File: config.mk
export PLATFORM = asap7
export DESIGN_NAME = sram_decoder
export DESIGN_NICKNAME = d
export VERILOG_FILES = /design/src/rtl/sram_pkg.sv /design/src/rtl/sram_decoder_onehot_dec.sv /design/src/rtl/sram_decoder.sv
export SDC_FILE = /design/constraint.sdc
export NUM_CORES = 1
export LEC_CHECK = 0
export ABC_CLOCK_PERIOD_IN_PS = 270
export BUFFER_PORTS_ARGS = -buffer_cell BUFx2_ASAP7_75t_R
export CORE_MARGIN = 1
export CORE_UTILIZATION = 48
export CORNER = WC
export CTS_CLUSTER_DIAMETER = 30
export DETAILED_ROUTE_END_ITERATION = 8
export GPL_TIMING_DRIVEN = 0
export PLACE_DENSITY = 0.82
export SLEW_MARGIN = 20
export SYNTH_ARGS = -nofsm -noshare
export SYNTH_HDL_FRONTEND = slang
export SYNTH_SLANG_ARGS = --single-unit
File: constraint.sdc
# times in ps, capacitances in fF
create_clock -name clk -period 270 [get_ports clk]
set_clock_uncertainty 20 [all_clocks]
set_input_delay 40.5 -clock clk [delete_from_list [all_inputs] [get_ports clk]]
set_output_delay 40.5 -clock clk [all_outputs]
set_load 1 [all_outputs]
File: src/rtl/sram_pkg.sv
`default_nettype none
// ============================================================================
// Module      : sram_pkg
// Description : Shared geometry and wordline type for the register-file SRAM
//               row decoder.
// Revision    : 1.0 - initial release
// ============================================================================
package sram_pkg;

    localparam int ADDR_W = 7;
    localparam int ROWS   = 2 ** ADDR_W;

    typedef logic [ROWS-1:0] wordline_t;

endpackage : sram_pkg
`default_nettype wire

File: src/rtl/sram_decoder_onehot_dec.sv
`default_nettype none
// ============================================================================
// Module      : onehot_dec
// Description : Combinational ADDR_W -> 2**ADDR_W one-hot decoder with enable;
//               output is all zeros when disabled.
// Revision    : 1.0 - initial release
// ============================================================================
module onehot_dec
    import sram_pkg::*;
#(
    parameter int ADDR_W_P = ADDR_W
) (
    input  logic [ADDR_W_P-1:0]      addr,
    input  logic                     en,
    output logic [(2**ADDR_W_P)-1:0] onehot
);

    localparam int c_ROWS = 2 ** ADDR_W_P;

    // The address is only looked at under the enable, so an unknown address
    // on a disabled port never reaches the output.
    always_comb begin
        onehot = '0;
        if (en) begin
            onehot[addr] = 1'b1;
        end
    end

    logic [c_ROWS-1:0] w_unused_width_tie;
    assign w_unused_width_tie = onehot;

endmodule : onehot_dec
`default_nettype wire

File: src/rtl/sram_decoder.sv
`default_nettype none
// ============================================================================
// Module      : sram_decoder
// Description : Registered row decoder for a 2R1W register-file SRAM; the
//               write port shares address_1 and wins over read port 1.
// Revision    : 1.0 - initial release
// ============================================================================
module sram_decoder
    import sram_pkg::*;
#(
    parameter int ADDR_W_P = ADDR_W,
    parameter int ROWS_P   = ROWS
) (
    input  logic                clk,
    input  logic                rst,
    input  logic [ADDR_W_P-1:0] address_1,
    input  logic [ADDR_W_P-1:0] address_2,
    input  logic [1:0]          read_enable,
    input  logic                write_enable,
    output logic [ROWS_P-1:0]   read_wl1,
    output logic [ROWS_P-1:0]   read_wl2,
    output logic [ROWS_P-1:0]   write_wl
);

    logic              w_rd1_en;
    logic              w_rd2_en;
    logic              w_wr_en;
    logic [ROWS_P-1:0] w_rd1_dec;
    logic [ROWS_P-1:0] w_rd2_dec;
    logic [ROWS_P-1:0] w_wr_dec;

    logic [ROWS_P-1:0] r_read_wl1;
    logic [ROWS_P-1:0] r_read_wl2;
    logic [ROWS_P-1:0] r_write_wl;

    // Port 1 and the write port share address_1, so a write suppresses read 1.
    assign w_rd1_en = read_enable[0] & ~write_enable;
    assign w_rd2_en = read_enable[1];
    assign w_wr_en  = write_enable;

    onehot_dec #(.ADDR_W_P(ADDR_W_P)) u_dec_rd1 (
        .addr   (address_1),
        .en     (w_rd1_en),
        .onehot (w_rd1_dec)
    );

    onehot_dec #(.ADDR_W_P(ADDR_W_P)) u_dec_rd2 (
        .addr   (address_2),
        .en     (w_rd2_en),
        .onehot (w_rd2_dec)
    );

    onehot_dec #(.ADDR_W_P(ADDR_W_P)) u_dec_wr (
        .addr   (address_1),
        .en     (w_wr_en),
        .onehot (w_wr_dec)
    );

    always_ff @(posedge clk) begin
        if (rst) begin
            r_read_wl1 <= '0;
            r_read_wl2 <= '0;
            r_write_wl <= '0;
        end else begin
            r_read_wl1 <= w_rd1_dec;
            r_read_wl2 <= w_rd2_dec;
            r_write_wl <= w_wr_dec;
        end
    end

    assign read_wl1 = r_read_wl1;
    assign read_wl2 = r_read_wl2;
    assign write_wl = r_write_wl;

endmodule : sram_decoder
`default_nettype wire

Word-level counts from Yosys, hierarchy flattened
Index checks and enable logic that the tools add are counted.
- register bits after elaboration: 384
- output and inout port bits: 384
- input bits: 19
- reduce and logical (&&, ||, !) cells: 5
- bitwise operators: 4
- mux-type cells: 4
- $lt $le $gt $ge: 4
- operators with widths (kind ; number):
    $lt A7 B8 Y1 const B ; 2
    $demux W1 S7 ; 2
    $ge A7 B1 Y1 const B ; 2
    $reduce_or A2 Y1 ; 3
    $not A1 Y1 ; 3
    $logic_and A1 B1 Y1 ; 2
    $mux W1 ; 2
    $and A1 B1 Y1 ; 1

Longest topological paths before layout
Gate-level depths: netlist of the first run.
- depth in word-level cells: 4
- depth in mapped cells: 5

By module
Synthesis of the first run repeated with hierarchy kept, for this count alone.
- cell total of the unflattened synthesis: 1719
- area, all modules: 249.201 um^2
- by module, submodules not included (module ; area each (um^2) ; cells each ; instances):
    sram_decoder ; 191.333 ; 1197 ; 1
    onehot_dec (u_dec_rd1 ...) ; 19.858 ; 174 ; 2
    onehot_dec (u_dec_wr) ; 18.152 ; 174 ; 1

Worst setup path after synthesis of the first run
No wires, ideal clock.
- path type: input to register
- from: in address_1[0]
- to: reg r_read_wl1[102], in the netlist read_wl1[102]
- path slack: -23.8 ps
- buffers on the path: 2
- required time: 222.5 ps
- library setup time: 27.5 ps
- arrival time: 246.3 ps
- stages on the path: 5
- path through: BUFx6f -> NOR2x1 -> AND5x2 -> BUFx6f -> AND2x4
- longest elaborated chain between the ends: 4
- elaborated cells between the ends (all ways): 5
- ends and longest elaborated chain (element ; RTL line ; RTL):
    start, declared ; sram_decoder.sv:16 ; input logic [ADDR_W_P-1:0] address_1,
    $lt A7 B8 Y1 (not written as such) / $ge A7 B1 Y1 (equally long branches) ; sram_decoder_onehot_dec.sv:25 ; onehot[addr] = 1'b1;
    $logic_and A1 B1 Y1 (not written as such) ; sram_decoder_onehot_dec.sv:25 ;
    $mux W1 (not written as such) ; sram_decoder_onehot_dec.sv:25 ;
    $demux W1 S7 (*) ; sram_decoder_onehot_dec.sv:25 ;
    end signal, assigned ; sram_decoder.sv:65 ; r_read_wl1 <= w_rd1_dec;
    end, declared ; sram_decoder.sv:32 ; logic [ROWS_P-1:0] r_read_wl1;
Mark *: on every way between the ends. The rest lies on a longest branch, timed or not.
A chain may end at the register's enable or synchronous reset.

Worst setup path in the final report of the first run
- from: reg r_read_wl1[111], in the netlist read_wl1[111]
- to: out read_wl1[111]
- RTL lines (element ; RTL line ; RTL):
    end, declared ; sram_decoder.sv:20 ; output logic [ROWS_P-1:0] read_wl1,
No word-level cell between the ends.

==> results of run 1 <==
[worst min-delay path, delay by kind of cell]
| kind | cells | cell delay (ps) |
|---|---|---|
| AND/OR/NAND/NOR | 2 | 63 |
| buffers and inverters | 3 | 93 |
[layer usage]
metal,vias to the layer above,wire length [um],global-route usage [%]
M3,867,2118,22.84
M6,0,1,0
M4,268,545,5.022
M2,6220,1468,21.74
M7,-,0,0
M5,2,195,3.385
M1,4802,-,-
[per-stage QoR]
stage / setup WS [ps] / setup TNS [ps]
after floorplan: -8.715 / -154.7
after global placement: -92.08 / -21298
after detailed placement: -94.46 / -21906
after CTS: -76.71 / -25201
after global routing: -88.04 / -29780
final: -69.08 / -22606
[cell families (layout without fill, tap and decap cells)]
| group | after synthesis | count (layout) | synth area share, % |
|---|---|---|---|
| buffers and inverters | 473 | 1009 | 14.42 |
| AND/OR/NAND/NOR | 482 | 482 | 26.34 |
| flip-flops | 384 | 384 | 59.24 |
[area by class of cell]
cell class | instances | share of cell area [%]
clock inverter | 2 | 0.05943
sequential | 384 | 45.64
inverter | 399 | 7.251
clock buffer | 71 | 4.273
buffer | 74 | 4.582
tap | 146 | 1.735
multi-input combinational | 482 | 20.41
timing repair buffer | 463 | 16.04
[sequential cells by signal, indices dropped and copies added (netlist names)]
signal / count
write_wl: 128
read_wl1: 128
read_wl2: 128
[where the power goes]
group,switching (mW),leakage (nW),internal [mW]
Combinational,0.0579,2910,0.0389
Clock,0.435,192,0.560
Sequential,0.000598,961,1.33
[synthesized netlist by cell type (14+ instances only)]
cell type / n
NOR2x1: 90
AND2x4: 23
NOR2x2: 46
BUFx6f: 28
AND3x1: 35
DFFHQNx1: 384
INVx1: 390
AND4x1: 31
BUFx2: 14
BUFx3: 20
AND2x2: 189
[how the worst min path moves through the flow]
stage                        start  slack [ps]             to  cells past startpoint
floorplan             address_1[2]          59  read_wl1[111]                      2
global placement      address_1[5]          85  read_wl1[107]                      3
detailed placement    address_1[5]          86  read_wl1[107]                      3
CTS                 read_enable[0]        0.02  read_wl1[116]                      4
global route          write_enable        0.03   write_wl[27]                      4
finish                         rst           8    read_wl2[0]                      5
[what timing repair did]
| action | CTS | global route |
|---|---|---|
| gates cloned | 0 | 0 |
| setup buffers | 0 | 0 |
| hold buffers | 66 | 4 |
| gates resized for setup | 384 | 1 |
| setup endpoints to repair | 384 | 385 |
| endpoints found under the hold margin | 382 | 26 |
| pin swaps | 0 | 0 |
==> qor.txt, run 1 <==
status: complete, but fails checks
failing checks: negative setup slack
Post-Syn Area: 189.0 sq um
worst path cell trace: INVx1 > BUFx3
row count: 73
Tcrit/Tclk final: 125.6%
Power, Total: 2.427 mW
most frequent cells in the layout: BUFx3, INVx1, DFFHQNx1
RSZ-0062 raised after global routing: true
net count after synthesis: 1358
Starting Density: 48.39%
crit path DAT: 279 ps
total die area: 477.2 sq um
WL per Instance: 2.142 um
Worst-path clk slew: 24 ps
P per Cell Area: 9895 nW/um^2
Layout area overhead: 29.78%
measured slew at the worst slew-check pin: 122.7 ps
share of post-route cells with drive strength above 1: 48.80%
Hold Crit Class: in2reg
1st-pass router iterations: 5
Worst slew margin: 61.67%
WP data required: 210 ps
area leader, netlist: DFFHQNx1
Crit Path Class: reg2out
crit path time final: 339.1 ps
Num CTS Buffers: 44
die height: 21.84 um
Final Instance Area: 245.3 sq um
Fill cells: 1585
die width: 21.84 um
final WL: 4329 um
Worst setup SP type: flip-flop
Seq/Total Area, Yosys: 59.24%
antenna viol nets, final: 0
pin count of the biggest net entering global routing: 12
Final #Nets: 1867
average vias per placed instance: 6.016
IO Pins: 403
Main synth FF type: DFFHQNx1
Top delay family on crit path: flip-flops
Clock Tree Buf Depth: 3
# DRC: 0
grt ovf: 0
crit-path max FO: 1
crit path from: read_wl1[111]
vias in the first global route: 11970
placed insts: 1879
Port-buffer cells: 394
achievable frequency: 2.949 GHz
max-cap violation count: 0
CTS sink count: 384
Mapped Cells: 1339
worst setup margin: -69.08 ps
DR iter-0 viols: 164
first-pass GRT wire length: 6516 um
top-area cell type share of the netlist area: 59.24%
critical-path cell with the highest stage delay: DFFHQNx1
CTS tree: done
area post-placement: 224.1 sq um
H-tree depth: 2
GR Util All Layers: 10.86%
Seq cells post-synth: 384
hold_ws: 8.039 ps
area of the core: 390.6 sq um
synth top area cells: DFFHQNx1, INVx1, AND2x2
CP Depth: 2
CP endpoint: read_wl1[111]
number of buffers and inverters on the critical path: 2
# diodes: 0
Via Count: 12160
CP endpoint kind: output port
multi-input logic area: 50.08 sq um
final non-filler cell total: 2021
Final Hold Vio Count: 0
CTS root buf: BUFx4
Mean Syn Cell Area: 0.1412 sq um
ys async rst share: 0%
Max stage delay on crit path: 80 ps
fin util: 62.80%
Yosys cell types: 27
Leak Pwr: 4059 nW
GP Congestion: 0.5730
most common cell after layout, fill and taps aside: BUFx3
FF+latch area: 112.0 sq um
final number of setup-violating endpoints: 389
post-DP HPWL: 3255 um
Worst VDD drop: 3901 uV
fin. max-slew vios: 0
Yosys Warn Count: 1
(Power assumes the default switching activity.)
==> inputs of run 2 (changes only) <==
Settings changed: RECOVER_POWER set to 25.
==> run 2 against run 1 <==
Effect of this change: highest routed layer unchanged; core utilization fell by 0.63 points; setup slack got worse by 1.3 ps; critical path depth did not move; global-route usage did not move; clock-buffer cell count did not move; die area did not move; cell count did not move; clock power barely moved; critical path type unchanged; first-iteration DRC count fell by 8.5%; routed wire length barely moved; the run still ends with negative setup slack unresolved.
==> qor.txt, run 2 (synthesis gave the netlist of run 1 again) <==
status: complete, but fails checks
failing checks: negative setup slack
# diodes: 0
most frequent cells in the layout: BUFx3, INVx1, DFFHQNx1
Starting Density: 48.39%
Final #Nets: 1867
area of the core: 390.6 sq um
DR iter-0 viols: 150
Worst-path clk slew: 23 ps
share of post-route cells with drive strength above 1: 48.11%
GP Congestion: 0.5730
fin. max-slew vios: 0
Hold Crit Class: in2reg
crit path from: write_wl[30]
WP data required: 210 ps
most common cell after layout, fill and taps aside: BUFx3
die width: 21.84 um
Crit Path Class: reg2out
Clk pwr share: 41.1%
Clock Tree Buf Depth: 3
M2 WL: 1466 um
DR WL M4: 547 um
RSZ-0062 raised after global routing: true
first-pass GRT wire length: 6516 um
max-cap violation count: 0
internal cell power: 1.926 mW
grt ovf: 0
Via Count: 12150
Worst setup SP type: flip-flop
Port-buffer cells: 394
sw frac: 20.30%
Max Used Layer: M6
sw power: 0.4915 mW
CTS root buf: BUFx4
P per Cell Area: 9972 nW/um^2
final WL: 4333 um
worst setup margin: -70.33 ps
antenna viol nets, final: 0
setup_tns: -25046 ps
measured slew at the worst slew-check pin: 122.8 ps
area post-placement: 224.1 sq um
sequential power share: 55.0%
# DRC: 0
Tcrit/Tclk final: 126.0%
H-tree depth: 2
post-DP HPWL: 3255 um
combinational share of power: 3.9%
average vias per placed instance: 6.010
vias in the first global route: 11970
Fill cells: 1623
die height: 21.84 um
CP endpoint kind: output port
crit path time final: 340.3 ps
crit-path max FO: 1
CTS sink count: 384
achievable frequency: 2.938 GHz
final number of setup-violating endpoints: 540
Final Hold Vio Count: 0
Num CTS Buffers: 44
Leak Pwr: 3996 nW
GR Util All Layers: 10.86%
Worst slew margin: 61.61%
Worst VDD drop: 3906 uV
row count: 73
Min-Delay Startpoint: write_enable
Layout area overhead: 28.48%
pin count of the biggest net entering global routing: 12
total die area: 477.2 sq um
M3 WL post-DR: 2119 um
WL per Instance: 2.144 um
IO Pins: 403
CTS tree: done
1st-pass router iterations: 4
Final Instance Area: 242.9 sq um
crit path DAT: 280 ps
## run 2: stage by stage
step           hold WS [ps]  setup slack (ps)  total power, mW  util, %  std cells
5_1_grt             0.09034            -88.04            2.475    62.18       2021
4_1_cts             0.01911            -76.71            2.429    62.75       2018
3_5_place_dp          86.17            -94.46            1.465    57.36       1879
3_3_place_gp          85.06            -92.08            1.464    57.36       1879
6_report              9.519            -70.33            2.422    62.18       2021
2_1_floorplan         59.47            -8.715            1.445        -       1339
## run 2: cell type report
| type | instances | area [sq um] | share of cell area (%) |
|---|---|---|---|
| Sequential cell | 384 | 112.0 | 46.10 |
| Tap cell | 146 | 4.257 | 1.753 |
| Timing Repair Buffer | 463 | 39.35 | 16.20 |
| Inverter | 399 | 17.64 | 7.264 |
| Buffer | 74 | 9.710 | 3.998 |
| Multi-Input combinational cell | 482 | 49.31 | 20.30 |
| Clock buffer | 71 | 10.48 | 4.316 |
| Clock inverter | 2 | 0.1458 | 0.06003 |
## run 2: path summary, 6_finish.rpt
path | depth (start not counted) | end | slack (ps)
max | 2 | write_wl[30] | -70
min | 4 | write_wl[27] | 10
## run 2: power by group through the flow
| stage | Clock (mW) | Combinational (mW) | Sequential, mW |
|---|---|---|---|
| detailed placement | 0 | 0.0867 | 1.38 |
| global placement | 0 | 0.0858 | 1.38 |
| CTS | 0.998 | 0.0985 | 1.33 |
| global route | 1.04 | 0.0982 | 1.33 |
| finish | 0.995 | 0.0944 | 1.33 |
| floorplan | 0 | 0.0674 | 1.38 |
## run 2: critical path, stage by stage (launching register included)
cell and delay (ps):
DFFHQNx1 75, INVx1 26, BUFx3 32
## run 2: routing by layer
layer,track usage [%],up-vias
M4,5.022,270
M7,0,-
M2,21.74,6183
M1,-,4802
M6,0,0
M3,22.84,889
M5,3.385,2
## run 2: timing repair
item                       in CTS  in global routing
setup endpoints to repair     384                385
pin swaps                       0                  0
setup buffers                   0                  0
gates resized for setup       384                  1
hold buffers                   66                  4
hold endpoints to repair      382                 26
==> inputs of run 3 (changes only) <==
Settings changed: MAX_ROUTING_LAYER set to M5.
==> run 3 against run 2 <==
Effect of this change: the run still ends with negative setup slack unresolved; routed wire length rose by 0.12%; hold slack improved by 2.7 ps; global-route usage rose by 3.3 points; sequential share of layout area barely moved; via count fell by 0.28%; clock power barely moved.
==> qor.txt, run 3 (synthesis gave the netlist of run 1 again) <==
Clock Tree Buf Depth: 3
die width: 21.84 um
most common cell after layout, fill and taps aside: BUFx3
antenna viol nets, final: 0
DR WL M4: 517 um
Worst slew margin: 61.44%
measured slew at the worst slew-check pin: 123.4 ps
achievable frequency: 2.942 GHz
GP Congestion: 0.6290
WL per Instance: 2.145 um
area of the core: 390.6 sq um
worst setup margin: -69.91 ps
Leak Pwr: 4000 nW
grt ovf: 0
# DRC: 0
final WL: 4338 um
crit path DAT: 279 ps
# Post-CTS Setup Buffers: 0
RSZ-0062 raised after global routing: true
fin. max-slew vios: 0
H-tree depth: 2
Worst-path clk slew: 23 ps
crit-path max FO: 1
Via Count: 12110
failing checks: negative setup slack
IO Pins: 403
DR iter-0 viols: 178
1st-pass router iterations: 3
share of post-route cells with drive strength above 1: 48.08%
WP data required: 210 ps
status: complete, but fails checks
most frequent cells in the layout: BUFx3, INVx1, DFFHQNx1
GR Util All Layers: 14.16%
Fill cells: 1635
Layout area overhead: 28.60%
total die area: 477.2 sq um
CTS sink count: 384
Power, Total: 2.424 mW
M2 WL: 1509 um
die height: 21.84 um
crit path time final: 339.9 ps
M3 WL post-DR: 2111 um
Final Hold Vio Count: 0
CP endpoint kind: output port
Num CTS Buffers: 44
average vias per placed instance: 5.990
row count: 73
vias in the first global route: 11950
post-DP HPWL: 3255 um
P per Cell Area: 9974 nW/um^2
Tcrit/Tclk final: 125.9%
first-pass GRT wire length: 6515 um
Starting Density: 48.39%
Final #Nets: 1868
Port-buffer cells: 394
final number of setup-violating endpoints: 551
Worst VDD drop: 3899 uV
Worst setup SP type: flip-flop
pin count of the biggest net entering global routing: 12
# diodes: 0
Hold Crit Class: in2reg
hold_ws: 12.17 ps
Placement Setup Slack: -94.54 ps
max-cap violation count: 0
CTS root buf: BUFx4
Crit Path Class: reg2out
CTS tree: done
==> run 3: cell types whose count changed in the layout (fill, tap and decap cells not counted), sizes merged <==
cell,delta
BUF,+1
==> run 3: timing repair <==
item | CTS | global route
endpoints found under the setup margin | 384 | 385
gates resized for setup | 384 | 0
hold endpoints to repair | 382 | 19
hold buffers | 67 | 4
==> run 3: worst max-delay path: stages, from the launching register on <==
cell and delay, ps:
DFFHQNx1 81, INVx1 22, BUFx3 28
==> run 3: path summary, 6_finish.rpt <==
path | start | cells after the start | end | slack (ps)
max | read_wl1[111] | 2 | read_wl1[111] | -70
min | address_1[1] | 5 | read_wl1[7] | 12
==> run 3: metal layers <==
layer / track usage (%) / up-vias / share of wire (%)
M2: 22.14 / 6197 / 35
M3: 22.87 / 847 / 49
M6: - / 0 / 0
M4: 4.617 / 264 / 12
M1: - / 4804 / -
M7: - / - / 0
M5: 3.410 / 0 / 4.6
==> run 3: stage by stage <==
step           setup TNS (ps)  cell area, sq um  cells  util [%]
6_report               -25409             243.1   2022     62.23
5_1_grt                -32530             243.1   2022     62.23
4_1_cts                -25227             245.2   2019     62.76
3_5_place_dp           -21931             224.1   1879     57.36
3_3_place_gp           -21323             224.1   1879     57.36
2_1_floorplan          -154.7             191.1   1339         -
==> run 3: cell type report <==
cell class / count / area, sq um / area share [%]
Clock buffer: 71 / 10.48 / 4.312
Inverter: 399 / 17.63 / 7.251
Sequential cell: 384 / 112.0 / 46.06
Buffer: 74 / 9.871 / 4.060
Multi-Input combinational cell: 482 / 49.31 / 20.28
Timing Repair Buffer: 464 / 39.42 / 16.22
Tap cell: 146 / 4.257 / 1.751
Clock inverter: 2 / 0.1458 / 0.05998
==> run 3: where the power goes <==
part	leakage [nW]	internal, mW	switching, mW
Sequential	961	1.33	0.000598
Combinational	2850	0.0360	0.0564
Clock	192	0.560	0.436
